<file path="src/rtl/keypad_pkg.sv">
// Shared types and widths for the 4x4 keypad scan controller.
package keypad_pkg;

    localparam int COL_W = 2;
    localparam int ROW_W = 2;
    localparam int KEY_W = 4;

    typedef enum logic [1:0] {
        SCAN    = 2'd0,
        CONFIRM = 2'd1,
        PRESS   = 2'd2,
        RELEASE = 2'd3
    } state_t;

    // Key codes are {column, row}, matching the decoder/encoder pin order.
    function automatic logic [KEY_W-1:0] pack_key(input logic [COL_W-1:0] col,
                                                  input logic [ROW_W-1:0] row);
        return {col, row};
    endfunction

endpackage

</file>
<file path="src/rtl/keypad_scan_ctrl_if.sv">
// Key handoff from the scan controller to the keyboard-to-BCD stage.
interface keypad_scan_ctrl_if;
    import keypad_pkg::*;

    logic [KEY_W-1:0] key_code;
    logic             key_valid;
    logic             key_ready;

    modport master (output key_code, output key_valid, input key_ready);
    modport slave  (input key_code, input key_valid, output key_ready);

endinterface

</file>
<file path="src/rtl/sync_2ff.sv">
// Two-flop synchronizer for signals arriving from outside the clk domain.
module sync_2ff #(
    parameter int WIDTH = 1
) (
    input  logic             clk,
    input  logic             rst_n,
    input  logic [WIDTH-1:0] d,
    output logic [WIDTH-1:0] q
);

    logic [WIDTH-1:0] meta_reg;
    logic [WIDTH-1:0] sync_reg;

    always_ff @(posedge clk or negedge rst_n) begin
        if (!rst_n) begin
            meta_reg <= '0;
            sync_reg <= '0;
        end else begin
            meta_reg <= d;
            sync_reg <= meta_reg;
        end
    end

    assign q = sync_reg;

endmodule

</file>
<file path="src/rtl/keypad_scan_ctrl.sv">
// Column scanning, debounce and one-code-per-press handoff for the 4x4 keypad.
module keypad_scan_ctrl
    import keypad_pkg::*;
#(
    parameter int SCAN_DIV = 1000,
    parameter int DEBOUNCE = 4
) (
    input  logic                 clk,
    input  logic                 rst_n,
    output logic [COL_W-1:0]     col_sel,
    input  logic [ROW_W-1:0]     row_code,
    input  logic                 row_hit,
    keypad_scan_ctrl_if.master   key_if
);

    localparam int         DW  = (SCAN_DIV > 1) ? $clog2(SCAN_DIV) : 1;
    localparam logic [3:0] DEB = 4'(DEBOUNCE);

    logic [ROW_W-1:0] rc_s;
    logic             rh_s;

    sync_2ff #(.WIDTH(ROW_W + 1)) u_sync (
        .clk   (clk),
        .rst_n (rst_n),
        .d     ({row_hit, row_code}),
        .q     ({rh_s, rc_s})
    );

    state_t           state_reg, state_next;
    logic [DW-1:0]    dcnt_reg, dcnt_next;
    logic [3:0]       bcnt_reg, bcnt_next;
    logic [COL_W-1:0] col_reg, col_next;
    logic [KEY_W-1:0] cand_reg, cand_next;
    logic [KEY_W-1:0] code_reg, code_next;
    logic             valid_reg, valid_next;
    logic             sample;
    logic [3:0]       bcnt_inc;

    // The dwell counter free-runs in every state so sample points keep a fixed phase.
    assign sample   = (dcnt_reg == DW'(SCAN_DIV - 1));
    assign bcnt_inc = bcnt_reg + 1'b1;

    always_comb begin
        state_next = state_reg;
        col_next   = col_reg;
        cand_next  = cand_reg;
        bcnt_next  = bcnt_reg;
        code_next  = code_reg;
        valid_next = valid_reg;
        dcnt_next  = sample ? '0 : dcnt_reg + 1'b1;

        case (state_reg)
            SCAN: begin
                if (sample) begin
                    if (rh_s) begin
                        cand_next  = pack_key(col_reg, rc_s);
                        bcnt_next  = '0;
                        state_next = CONFIRM;
                    end else begin
                        col_next = col_reg + 1'b1;
                    end
                end
            end
            CONFIRM: begin
                if (sample) begin
                    if (rh_s && (rc_s == cand_reg[ROW_W-1:0])) begin
                        bcnt_next = bcnt_inc;
                        if (bcnt_inc == DEB) begin
                            code_next  = cand_reg;
                            valid_next = 1'b1;
                            state_next = PRESS;
                        end
                    end else begin
                        state_next = SCAN;
                        col_next   = col_reg + 1'b1;
                    end
                end
            end
            PRESS: begin
                // A release while waiting here is ignored; the key is already owed downstream.
                if (key_if.key_ready) begin
                    valid_next = 1'b0;
                    bcnt_next  = '0;
                    state_next = RELEASE;
                end
            end
            RELEASE: begin
                if (sample) begin
                    if (!rh_s) begin
                        bcnt_next = bcnt_inc;
                        if (bcnt_inc == DEB) begin
                            state_next = SCAN;
                            col_next   = col_reg + 1'b1;
                        end
                    end else begin
                        bcnt_next = '0;
                    end
                end
            end
            default: state_next = SCAN;
        endcase
    end

    always_ff @(posedge clk or negedge rst_n) begin
        if (!rst_n) begin
            state_reg <= SCAN;
            dcnt_reg  <= '0;
            bcnt_reg  <= '0;
            col_reg   <= '0;
            cand_reg  <= '0;
            code_reg  <= '0;
            valid_reg <= 1'b0;
        end else begin
            state_reg <= state_next;
            dcnt_reg  <= dcnt_next;
            bcnt_reg  <= bcnt_next;
            col_reg   <= col_next;
            cand_reg  <= cand_next;
            code_reg  <= code_next;
            valid_reg <= valid_next;
        end
    end

    assign col_sel          = col_reg;
    assign key_if.key_code  = code_reg;
    assign key_if.key_valid = valid_reg;

endmodule

</file>
<file path="src/flat_wrapper.sv">
// flat-port wrapper written by rule: the top's interface ports become plain ports
module keypad_scan_ctrl_flat import keypad_pkg::*;
#(
    parameter int SCAN_DIV = 1000,
    parameter int DEBOUNCE = 4
)
  (clk, rst_n, col_sel, row_code, row_hit, key_if_key_code, key_if_key_valid, key_if_key_ready);
  keypad_scan_ctrl_if key_if_i ();
  input  logic clk;
  input  logic rst_n;
  output logic [COL_W-1:0] col_sel;
  input  logic [ROW_W-1:0] row_code;
  input  logic row_hit;
  output wire logic [$bits(key_if_i.key_code)-1:0] key_if_key_code;
  output wire logic [$bits(key_if_i.key_valid)-1:0] key_if_key_valid;
  input wire logic [$bits(key_if_i.key_ready)-1:0] key_if_key_ready;
  assign key_if_key_code = key_if_i.key_code;
  assign key_if_key_valid = key_if_i.key_valid;
  assign key_if_i.key_ready = key_if_key_ready;
  keypad_scan_ctrl #(.SCAN_DIV(SCAN_DIV), .DEBOUNCE(DEBOUNCE)) u_core (.clk(clk), .rst_n(rst_n), .col_sel(col_sel), .row_code(row_code), .row_hit(row_hit), .key_if(key_if_i));
endmodule
</file>
<file path="config.mk">
export PLATFORM = asap7
export DESIGN_NAME = keypad_scan_ctrl_flat
export DESIGN_NICKNAME = d
export VERILOG_FILES = /design/src/rtl/keypad_pkg.sv /design/src/rtl/keypad_scan_ctrl_if.sv /design/src/rtl/sync_2ff.sv /design/src/rtl/keypad_scan_ctrl.sv /design/src/flat_wrapper.sv
export SDC_FILE = /design/constraint.sdc
export NUM_CORES = 1
export LEC_CHECK = 0
export ABC_CLOCK_PERIOD_IN_PS = 230
export BUFFER_PORTS_ARGS = -buffer_cell BUFx2_ASAP7_75t_R
export CELL_PAD_IN_SITES_DETAIL_PLACEMENT = 0
export CELL_PAD_IN_SITES_GLOBAL_PLACEMENT = 2
export CORE_UTILIZATION = 42
export CORNER = BC
export CTS_CLUSTER_DIAMETER = 5
export DETAILED_ROUTE_END_ITERATION = 6
export GPL_ROUTABILITY_DRIVEN = 0
export GPL_TIMING_DRIVEN = 1
export PLACE_DENSITY = 0.83
export REMOVE_ABC_BUFFERS = 1
export SLEW_MARGIN = 20
export SYNTH_ARGS = -nofsm -noshare
export SYNTH_HDL_FRONTEND = slang
export SYNTH_SLANG_ARGS = --single-unit
</file>
<file path="constraint.sdc">
# times in ps, capacitances in fF
create_clock -name clk -period 230 [get_ports clk]
set_clock_uncertainty 5 [all_clocks]
set_input_delay 69 -clock clk [delete_from_list [all_inputs] [get_ports clk]]
set_output_delay 69 -clock clk [all_outputs]
set_load 2 [all_outputs]
</file>
<file path="asap7_excerpts/config.mk">
# Some lines of asap7/config.mk
# A value set with ?= is a default, which the design's own settings replace.
export DONT_USE_CELLS          = *x1p*_ASAP7* *xp*_ASAP7*
export DONT_USE_CELLS          += SDF* ICG*
export IO_PLACER_H             ?= M4
export IO_PLACER_V             ?= M5
export MIN_ROUTING_LAYER       ?= M2
export MIN_CLK_ROUTING_LAYER   ?= M4
export MAX_ROUTING_LAYER       ?= M7
</file>
<file path="asap7_excerpts/tech.lef">
# Some lines of asap7/lef/asap7_tech_1x_201209.lef
LAYER M1
  TYPE ROUTING ;
  DIRECTION VERTICAL ;
  PITCH 0.036 ;
  WIDTH 0.018 ;
END M1
LAYER M2
  TYPE ROUTING ;
  DIRECTION HORIZONTAL ;
  WIDTH 0.018 ;
  PITCH 0.045 0.036 ;
END M2
LAYER M3
  TYPE ROUTING ;
  DIRECTION VERTICAL ;
  PITCH 0.036 ;
  WIDTH 0.018 ;
END M3
LAYER M4
  TYPE ROUTING ;
  DIRECTION HORIZONTAL ;
  PITCH 0.048 ;
  WIDTH 0.024 ;
END M4
LAYER M5
  TYPE ROUTING ;
  DIRECTION VERTICAL ;
  PITCH 0.048 ;
  WIDTH 0.024 ;
END M5
LAYER M6
  TYPE ROUTING ;
  DIRECTION HORIZONTAL ;
  PITCH 0.064 ;
  WIDTH 0.032 ;
END M6
LAYER M7
  TYPE ROUTING ;
  DIRECTION VERTICAL ;
  PITCH 0.064 ;
  WIDTH 0.032 ;
  TYPE ROUTING ;
  DIRECTION VERTICAL ;
END M7
# Some lines of asap7/lef/asap7sc7p5t_28_R_1x_220121a.lef
SITE asap7sc7p5t
  CLASS CORE ;
  SIZE 0.054 BY 0.270 ;
END asap7sc7p5t
</file>
<file path="asap7_excerpts/setRC.tcl">
# Some lines of asap7/setRC.tcl
# kohm/um and fF/um, for estimates until the routed wires are extracted.
set_layer_rc -layer M2 -resistance 4.62311E-02 -capacitance 1.84542E-01
set_layer_rc -layer M3 -resistance 3.63251E-02 -capacitance 1.53955E-01
set_layer_rc -layer M4 -resistance 2.03083E-02 -capacitance 1.89434E-01
set_layer_rc -layer M5 -resistance 1.93005E-02 -capacitance 1.71593E-01
set_layer_rc -layer M6 -resistance 1.18619E-02 -capacitance 1.76146E-01
set_layer_rc -layer M7 -resistance 1.25311E-02 -capacitance 1.47030E-01
set_wire_rc -signal -resistance 3.23151E-02 -capacitance 1.73323E-01
set_wire_rc -clock -resistance 5.13971E-02 -capacitance 1.44549E-01
</file>
<file path="asap7_excerpts/cells.lib">
/* Parts of the Liberty data used for synthesis and timing (excerpt, values as in the source). It
   holds, for a selection of cell families, the type with the most total area after synthesis. It
   also covers part of the worst setup path after synthesis. Delay tables are given for some arcs of
   that path, cut to the rows and columns near its slews and loads. Of an arc's conditions, only
   those that set its delay on the path are kept. Further tables are examples, with their first few
   index points only. All files have the units and conditions of the first. Other cells, attributes
   and tables are omitted. */
/* asap7/lib/NLDM/asap7sc7p5t_AO_RVT_FF_nldm_211120.lib.gz */
library (asap7sc7p5t_AO_RVT_FF_nldm_211120) {
  delay_model : table_lookup;
  capacitive_load_unit (1,ff);
  leakage_power_unit : "1pW";
  time_unit : "1ps";
  voltage_unit : "1V";
  nom_temperature : 0;
  nom_voltage : 0.77;
  operating_conditions (PVT_0P77V_0C) {
    process : 1;
    temperature : 0;
    voltage : 0.77;
  }
  lu_table_template (delay_template_7x7_x1) {
    variable_1 : input_net_transition;
    variable_2 : total_output_net_capacitance;
  }
  cell (AO32x1_ASAP7_75t_R) {
    area : 0.11664;
    pin (Y) {
      direction : output;
      function : "(A1 * A2 * A3) + (B1 * B2)";
      max_capacitance : 46.08;
      timing () {
        related_pin : "B1";
        timing_sense : positive_unate;
        timing_type : combinational;
        when : "(A1 * A2 * !A3 * B2)";
        cell_fall (delay_template_7x7_x1) {
          index_1 ("5, 10");
          index_2 ("0.72, 1.44");
          values ( \
            "20.4311, 22.8672", \
            "21.7358, 24.1981" \
          );
        }
      }
    }
    pin (A1) {
      direction : input;
      capacitance : 0.555933;
    }
    pin (A2) {
      direction : input;
      capacitance : 0.469737;
    }
    pin (A3) {
      direction : input;
      capacitance : 0.517448;
    }
    pin (B1) {
      direction : input;
      capacitance : 0.485909;
    }
    pin (B2) {
      direction : input;
      capacitance : 0.443089;
    }
  }
}
/* asap7/lib/NLDM/asap7sc7p5t_INVBUF_RVT_FF_nldm_220122.lib.gz */
library (asap7sc7p5t_INVBUF_RVT_FF_nldm_211120) {
  lu_table_template (delay_template_7x7_x1) {
    variable_1 : input_net_transition;
    variable_2 : total_output_net_capacitance;
  }
  cell (BUFx6f_ASAP7_75t_R) {
    area : 0.1458;
    pin (Y) {
      direction : output;
      function : "A";
      max_capacitance : 184.32;
      timing () {
        related_pin : "A";
        timing_sense : positive_unate;
        timing_type : combinational;
        cell_fall (delay_template_7x7_x1) {
          index_1 ("5, 10, 20");
          index_2 ("2.88, 5.76, 11.52");
          values ( \
            "11.6621, 13.293, 16.0337", \
            "13.3651, 14.9841, 17.745", \
            "16.4406, 18.0847, 20.795" \
          );
        }
      }
    }
    pin (A) {
      direction : input;
      capacitance : 1.33316;
    }
  }
  cell (INVx2_ASAP7_75t_R) {
    area : 0.05832;
    pin (Y) {
      direction : output;
      function : "!A";
      max_capacitance : 92.16;
      timing () {
        related_pin : "A";
        timing_sense : negative_unate;
        timing_type : combinational;
        cell_rise (delay_template_7x7_x1) {
          index_1 ("10, 20");
          index_2 ("1.44, 2.88");
          values ( \
            "6.27745, 8.52927", \
            "8.25895, 11.2629" \
          );
        }
      }
    }
    pin (A) {
      direction : input;
      capacitance : 1.32045;
    }
  }
}
/* asap7/lib/NLDM/asap7sc7p5t_OA_RVT_FF_nldm_211120.lib.gz */
library (asap7sc7p5t_OA_RVT_FF_nldm_211120) {
  cell (OA21x2_ASAP7_75t_R) {
    area : 0.10206;
    leakage_power () {
      value : 118.393;
    }
    pin (Y) {
      direction : output;
      function : "(A1 * B) + (A2 * B)";
      max_capacitance : 92.16;
    }
    pin (A1) {
      direction : input;
      capacitance : 0.618357;
    }
    pin (A2) {
      direction : input;
      capacitance : 0.64849;
    }
    pin (B) {
      direction : input;
      capacitance : 0.636321;
    }
  }
}
/* asap7/lib/NLDM/asap7sc7p5t_SIMPLE_RVT_FF_nldm_211120.lib.gz */
library (asap7sc7p5t_SIMPLE_RVT_FF_nldm_250407) {
  lu_table_template (delay_template_7x7) {
    variable_1 : input_net_transition;
    variable_2 : total_output_net_capacitance;
  }
  cell (NAND2x1_ASAP7_75t_R) {
    area : 0.08748;
    cell_leakage_power : 73.0228;
    leakage_power () {
      value : 73.0228;
    }
    pin (Y) {
      direction : output;
      function : "(!A) + (!B)";
      max_capacitance : 46.08;
    }
    pin (A) {
      direction : input;
      capacitance : 1.07898;
    }
    pin (B) {
      direction : input;
      capacitance : 1.08055;
    }
  }
  cell (OR4x1_ASAP7_75t_R) {
    area : 0.10206;
    pin (Y) {
      direction : output;
      function : "(A) + (B) + (C) + (D)";
      max_capacitance : 46.08;
      timing () {
        related_pin : "A";
        timing_sense : positive_unate;
        timing_type : combinational;
        cell_fall (delay_template_7x7) {
          index_1 ("5, 10");
          index_2 ("0.72, 1.44, 2.88");
          values ( \
            "21.6998, 24.5747, 29.284", \
            "22.7491, 25.6279, 30.3266" \
          );
        }
      }
      timing () {
        related_pin : "D";
        timing_sense : positive_unate;
        timing_type : combinational;
        cell_fall (delay_template_7x7) {
          index_1 ("10, 20");
          index_2 ("0.72, 1.44");
          values ( \
            "26.2724, 29.148", \
            "27.7786, 30.6621" \
          );
        }
      }
    }
    pin (A) {
      direction : input;
      capacitance : 0.65693;
    }
    pin (B) {
      direction : input;
      capacitance : 0.613645;
    }
    pin (C) {
      direction : input;
      capacitance : 0.612334;
    }
    pin (D) {
      direction : input;
      capacitance : 0.630443;
    }
  }
}
/* asap7/lib/NLDM/asap7sc7p5t_SEQ_RVT_FF_nldm_220123.lib */
library (asap7sc7p5t_SEQ_RVT_FF_nldm_220123) {
  lu_table_template (delay_template_7x7) {
    variable_1 : input_net_transition;
    variable_2 : total_output_net_capacitance;
  }
  power_lut_template (passive_power_template_7x1) {
    variable_1 : input_transition_time;
  }
  cell (DFFASRHQNx1_ASAP7_75t_R) {
    area : 0.37908;
    leakage_power () {
      value : 190.671;
    }
    pin (QN) {
      direction : output;
      function : "IQN";
      max_capacitance : 46.08;
      timing () {
        related_pin : "CLK";
        timing_sense : non_unate;
        timing_type : rising_edge;
        cell_fall (delay_template_7x7) {
          index_1 ("5, 10, 20");
          index_2 ("1.44, 2.88, 5.76");
          values ( \
            "40.4407, 46.7566, 56.3899", \
            "41.9779, 48.2945, 57.9249", \
            "44.7739, 51.0991, 60.73" \
          );
        }
      }
    }
    pin (CLK) {
      direction : input;
      capacitance : 0.503152;
      internal_power () {
        when : "(!D * !RESETN * !SETN * !QN)";
        rise_power (passive_power_template_7x1) {
          index_1 ("5, 10, 20");
          values ( \
            "0.3345, 0.32966, 0.324972" \
          );
        }
      }
    }
    pin (D) {
      direction : input;
      capacitance : 0.623429;
    }
    pin (RESETN) {
      direction : input;
      capacitance : 0.802909;
    }
    pin (SETN) {
      direction : input;
      capacitance : 1.16446;
    }
    ff (IQN,IQNN) {
      clear : "!SETN";
      clocked_on : "CLK";
      next_state : "!D";
      preset : "!RESETN";
    }
  }
}
</file>
* Yosys cells after proc, flatten, opt, wreduce, memory -nomap -nowiden
Cells that the tools add are included.
** Word-level totals
- Register bits after elaboration :: 33
** Operators by class
- Muxes and demuxes :: 32
- Reduce and logical (&&, ||, !) cells :: 10
- Equal/unequal tests :: 18
- $add $sub $neg :: 3
** Operators with widths (count)
- $mux 2 :: 16
- $mux 4 :: 7
- $pmux 4 s4 :: 1
- $reduce_and 8->1 :: 2
- $ne 2x1->1 const B :: 6
- $add 10x1->10 const B :: 1
- $eq 10x10->1 const B :: 1
- $mux 10 :: 1
- $ne 2x2->1 const B :: 5
- $pmux 2 s4 :: 1
- $pmux 2 s3 :: 1
- $reduce_and 6->1 :: 1
- $reduce_and 5->1 :: 1
- $add 4x1->4 const B :: 1
- $eq 2x2->1 const B :: 2
- $eq 4x3->1 const B :: 1
- $mux 1 :: 4
- $reduce_and 4->1 :: 1
- $ne 3x3->1 const B :: 1
- $reduce_and 3->1 :: 1
- $reduce_bool 3->1 :: 1
- $add 2x1->2 const B :: 1
- $eq 2x1->1 const B :: 1
- $eq 2x2->1 :: 1
- other kinds (4) :: 4

* Depth between registers and ports, before layout
- Word-level depth :: 6
- Mapped depth :: 7
- Gate-level depth less buffers :: 5

* Hierarchy
A second synthesis with hierarchy kept.
** Second synthesis, totals
- Cells, all modules :: 155
- Area, all modules :: 24.057 um2
** By module, submodules not included
- keypad_scan_ctrl :: instances 1, area an instance 21.301 um2, cells an instance 142
- sync_2ff :: instances 1, area an instance 2.756 um2, cells an instance 13

* Worst setup path after synthesis
No wires, ideal clock.
- Path type :: register -> register
- Start :: register u_core.dcnt_reg[0]
- End :: register u_core.valid_reg, in the netlist u_core.key_if.key_valid
- Slack :: 10.1 ps
- Buffers on the path :: 2
- Cell stages (with the launch flop) :: 8
- Clock period less this slack :: 219.9 ps
- Data required time :: 210.4 ps
- Data arrival time :: 200.4 ps
- Cells stage by stage :: DFFASRHQNx1 -> OR3x2 -> OR4x1 -> BUFx6f -> OR4x1 -> BUFx6f -> AO32x1 -> INVx2
** On the way
- Cells in the longest elaborated chain, start to end :: 3
** Ends and longest elaborated chain
- start: declaration :: line keypad_scan_ctrl.sv:30 : logic [DW-1:0] dcnt_reg, dcnt_next;
- start signal: assignment :: line keypad_scan_ctrl.sv:115 : dcnt_reg <= dcnt_next;
- $eq 10x10->1 :: line keypad_scan_ctrl.sv:40 : assign sample = (dcnt_reg == DW'(SCAN_DIV - 1));
- $ne 2x1->1 (no source line)
- $reduce_and 5->1 (no source line)
- end signal: assignment :: line keypad_scan_ctrl.sv:120 : valid_reg <= valid_next;
- end: declaration :: line keypad_scan_ctrl.sv:35 : logic valid_reg, valid_next;
Every way passes these cells.
A chain may end at the register's enable or synchronous reset.

* Worst setup path after layout
- Start :: register u_core.dcnt_reg[5]
- End :: register u_core.code_reg[0], in the netlist u_core.key_if.key_code[0]
** On the way
- Cells in the longest elaborated chain, start to end :: 2
** Ends and longest elaborated chain
- $eq 10x10->1 :: line keypad_scan_ctrl.sv:40
- $reduce_and 4->1 (no source line)
- end signal: assignment :: line keypad_scan_ctrl.sv:119 : code_reg <= code_next;
- end: declaration :: line keypad_scan_ctrl.sv:34 : logic [KEY_W-1:0] code_reg, code_next;
Every way passes these cells.

* Cells and area after synthesis, for the excerpt's cell types
** Cells by type
- DFFASRHQNx1 :: count 33, area of all instances 12.510 um2
- NAND2x1 :: count 12, area of all instances 1.050 um2
- OA21x2 :: count 10, area of all instances 1.021 um2
- AO32x1 :: count 4, area of all instances 0.467 um2
- OR4x1 :: count 4, area of all instances 0.408 um2
- BUFx6f :: count 2, area of all instances 0.292 um2
- INVx2 :: count 1, area of all instances 0.058 um2
- types not in the excerpt (24) :: count 86, area of all instances 7.771 um2
- total :: count 152, area of all instances 23.576 um2

* Worst setup path after synthesis, arc by arc
No wires, ideal clock.
** Start of the path
- Path type :: register -> register
- Clock arrival at the launching flip-flop :: 0.0 ps
** Arcs
- DFFASRHQNx1 :: pins CLK -> QN, edges rise -> fall, input slew 0.0 ps, fanout 5, load capacitance 4.15 fF, cell delay 49.5 ps, output arrival 49.5 ps
- OR3x2 :: pins A -> Y, edges fall -> fall, input slew 32.9 ps, fanout 5, load capacitance 3.35 fF, cell delay 34.0 ps, output arrival 83.5 ps
- OR4x1 :: pins D -> Y, edges fall -> fall, input slew 15.5 ps, fanout 1, load capacitance 1.33 fF, cell delay 29.5 ps, output arrival 113.0 ps
- BUFx6f :: pins A -> Y, edges fall -> fall, input slew 13.3 ps, fanout 10, load capacitance 6.89 fF, cell delay 16.5 ps, output arrival 129.6 ps
- OR4x1 :: pins A -> Y, edges fall -> fall, input slew 9.4 ps, fanout 1, load capacitance 1.33 fF, cell delay 25.1 ps, output arrival 154.6 ps
- BUFx6f :: pins A -> Y, edges fall -> fall, input slew 13.1 ps, fanout 9, load capacitance 7.40 fF, cell delay 16.7 ps, output arrival 171.4 ps
- AO32x1 :: pins B1 -> Y, edges fall -> fall, input slew 9.8 ps, fanout 1, load capacitance 1.32 fF, cell delay 23.7 ps, output arrival 195.1 ps
- INVx2 :: pins A -> Y, edges fall -> rise, input slew 11.6 ps, fanout 1, load capacitance 0.62 fF, cell delay 5.2 ps, output arrival 200.4 ps
** End of the path
- Data arrival time :: 200.4 ps
- Data required time :: 210.4 ps
- Slack :: 10.1 ps

==> flow_metrics.env <==
export IMPL_cts_tree="done"
export IMPL_fin_hold_ws_ps=23.0
export IMPL_synth_seq_cells=33
export IMPL_initial_core_util=0.434
export IMPL_largest_reg_flops=10
export IMPL_layout_nets=213
export IMPL_final_area_um2=28.4
export IMPL_drv_cap=0
export IMPL_cts_made_buffers=5
export IMPL_worstMarginPinSlew_ps=109
export IMPL_r2r_slack_ps=12
export IMPL_first_pass_iters=4
export IMPL_io_buffers=12
export IMPL_route_detailed_drc=0
export IMPL_endpoint_kind="flop"
export IMPL_ys_seq_area_frac=0.531
export IMPL_post_dp_hpwl_um=284
export IMPL_critPathKind="reg -> reg"
export IMPL_grt_pass1_vias=1399
export IMPL_grt_overflow_total=0
export IMPL_post_cts_setup_buffers=0
export IMPL_cts_resized_gates=0
export IMPL_fin_crit_sh=0.947
export IMPL_antennaDiodeCount=0
export IMPL_ant_nets=0
export IMPL_r2r_start="u_core.dcnt_reg[5]"
export IMPL_dieHeight_um=9.49
export IMPL_wl_per_cell_um=1.43
export IMPL_viasPerCell=5.82
export IMPL_utilization=0.522
export IMPL_status="complete, no violations"
export IMPL_hold_buffers=0
export IMPL_htree_levels=2
export IMPL_worstPathArrival_ps=237
export IMPL_path_clk_slew_ps=22
export IMPL_setup_violations=0
export IMPL_clockRootBuffer="BUFx2"
export IMPL_clock_sinks=33
export IMPL_critPathMaxFanout=8
export IMPL_power_density_nw_per_um2=10000
export IMPL_coreArea_um2=54.3
export IMPL_die_area_um2=90.1
export IMPL_endpoint="u_core.key_if.key_code[0]"
export IMPL_worst_r2r_endpoint="u_core.key_if.key_code[0]"
export IMPL_syn_avg_cell_area_um2=0.155
export IMPL_yosys_warnings=1
export IMPL_synth_cell_types=31
export IMPL_synth_cells=152
export IMPL_grtUsageTotal=0.0550
export IMPL_drv_slew=0
export IMPL_reg2reg_depth=6
export IMPL_initialDrtViolationCount=48
export IMPL_num_vias=1526
export IMPL_peakVddDrop_mv=2.59
export IMPL_ios=13
export IMPL_worstSkewPairLatency_ps=37
export IMPL_hp_class="in -> reg"
export IMPL_post_place_cells=254
export IMPL_multiInputGateArea_um2=9.48
export IMPL_p_leak_nw=14.1
export IMPL_syn2layout_area_growth_pct=20.3
export IMPL_setup_tns_ps=0
export IMPL_seqCellArea_um2=12.5
export IMPL_final_cells=262
export IMPL_totalWireLength_um=374
export IMPL_grt_start_max_net_pins=34
export IMPL_placed_area_um2=27.7
export IMPL_worstPathRequired_ps=250
export IMPL_slew_limit_headroom=0.661
export IMPL_syn_area_um2=23.6
export IMPL_die_w_um=9.49
export IMPL_clock_path_buffers=2
export IMPL_fin_crit_ps=218
export IMPL_hold_viol=0
export IMPL_crit_start="u_core.dcnt_reg[5]"
export IMPL_cp_start_kind="flop"
export IMPL_rsz0062_at_grt="no"
export IMPL_rows=27
export IMPL_drive_above_1_share=0.317
export IMPL_max_freq_mhz=4590
export IMPL_grt_pass1_wl_um=621
export IMPL_fillers=303
==> worst min path at each step <==
| stage | startpoint | slack (ps) | end | depth (start not counted) |
|---|---|---|---|---|
| 5_1_grt | row_hit | 20 | u_core.u_sync.meta_reg[2] | 1 |
| 3_3_place_gp | u_core.u_sync.meta_reg[2] | 26 | u_core.u_sync.q[2] | 1 |
| 2_1_floorplan | u_core.u_sync.meta_reg[0] | 26 | u_core.u_sync.q[0] | 1 |
| 3_5_place_dp | u_core.u_sync.meta_reg[2] | 26 | u_core.u_sync.q[2] | 1 |
| 4_1_cts | row_hit | 22 | u_core.u_sync.meta_reg[2] | 1 |
| 6_report | row_hit | 23 | u_core.u_sync.meta_reg[2] | 1 |
==> layout make-up <==
cell class | count | share of cell area
multi-input combinational | 90 | 0.334
inverter | 23 | 0.0360
clock inverter | 1 | 0.00257
tie | 33 | 0.0509
tap | 54 | 0.0555
sequential | 33 | 0.441
clock buffer | 7 | 0.0216
timing repair buffer | 21 | 0.0586
==> placed cells by master, fill, tap and decap left out, drive strengths merged <==
cell        n
AND2       11
AND3        7
AND4        3
AO21        2
AO22        1
AO221       2
AO32        4
AOI21       5
AOI22       1
BUF        28
DFFASRHQN  33
INV        24
NAND2      12
NOR2        2
NOR3        1
OA21       10
OA211       2
OA22        1
OAI21       2
OR2         2
OR3         8
OR4         5
OR5         2
TIEHI      33
XNOR2       2
XOR2        5
==> cells in the mapped netlist, drive strengths merged <==
cell type	instances	area share
DFFASRHQN	33	0.53
OA21	10	0.043
XNOR2	2	0.014
OAI21	2	0.0099
NAND2	12	0.045
AO221	2	0.012
AO21	2	0.0074
OR4	5	0.022
OR2	2	0.0074
BUF	5	0.022
AND4	3	0.013
OR3	8	0.030
AO22	1	0.0062
AND2	11	0.041
OR5	2	0.0099
NOR3	1	0.0068
OA211	2	0.0099
XOR2	5	0.034
OA22	1	0.0062
AOI21	5	0.025
AO32	4	0.020
TIEHI	1	0.0019
AND3	7	0.026
AOI22	1	0.0062
INV	23	0.043
NOR2	2	0.0074
==> cells by family after synthesis <==
kind of cell,count (synthesis),synth area share
xor+xnor,7,0.0476
flops,33,0.531
buf+inv,28,0.0656
simple gates,53,0.208
compound gates,30,0.146
other cells,1,0.00186
==> metrics by stage <==
stage          power, mW  setup WS [ps]
6_report           0.284           12.2
5_1_grt            0.296           7.48
4_1_cts            0.289           12.6
3_5_place_dp       0.161           16.8
3_3_place_gp       0.160           20.1
2_1_floorplan      0.153          -6.79
==> where the power goes <==
part           total, mW  switching [mW]  internal [mW]
registers          0.140         0.00143          0.138
logic             0.0166          0.0125        0.00402
clock network      0.128          0.0717         0.0565
total              0.284          0.0857          0.199
==> worst max-delay path, cell delays in order, from the launching register on <==
cell	delay, ps
DFFASRHQNx1	52
OR4x1	36
OR4x1	36
OR4x1	29
BUFx3	20
NAND2x1	9
OA21x2	16
==> metal layers <==
layer	vias up	wire length [um]	part of all wire	GRT usage
M1	588	-	-	-
M2	866	149	0.40	0.118
M3	62	191	0.51	0.110
M4	10	23	0.061	0.0230
M5	0	10	0.027	0.0182
M6	0	0	0	0
M7	-	0	0	0
(Power assumes the default switching activity.)
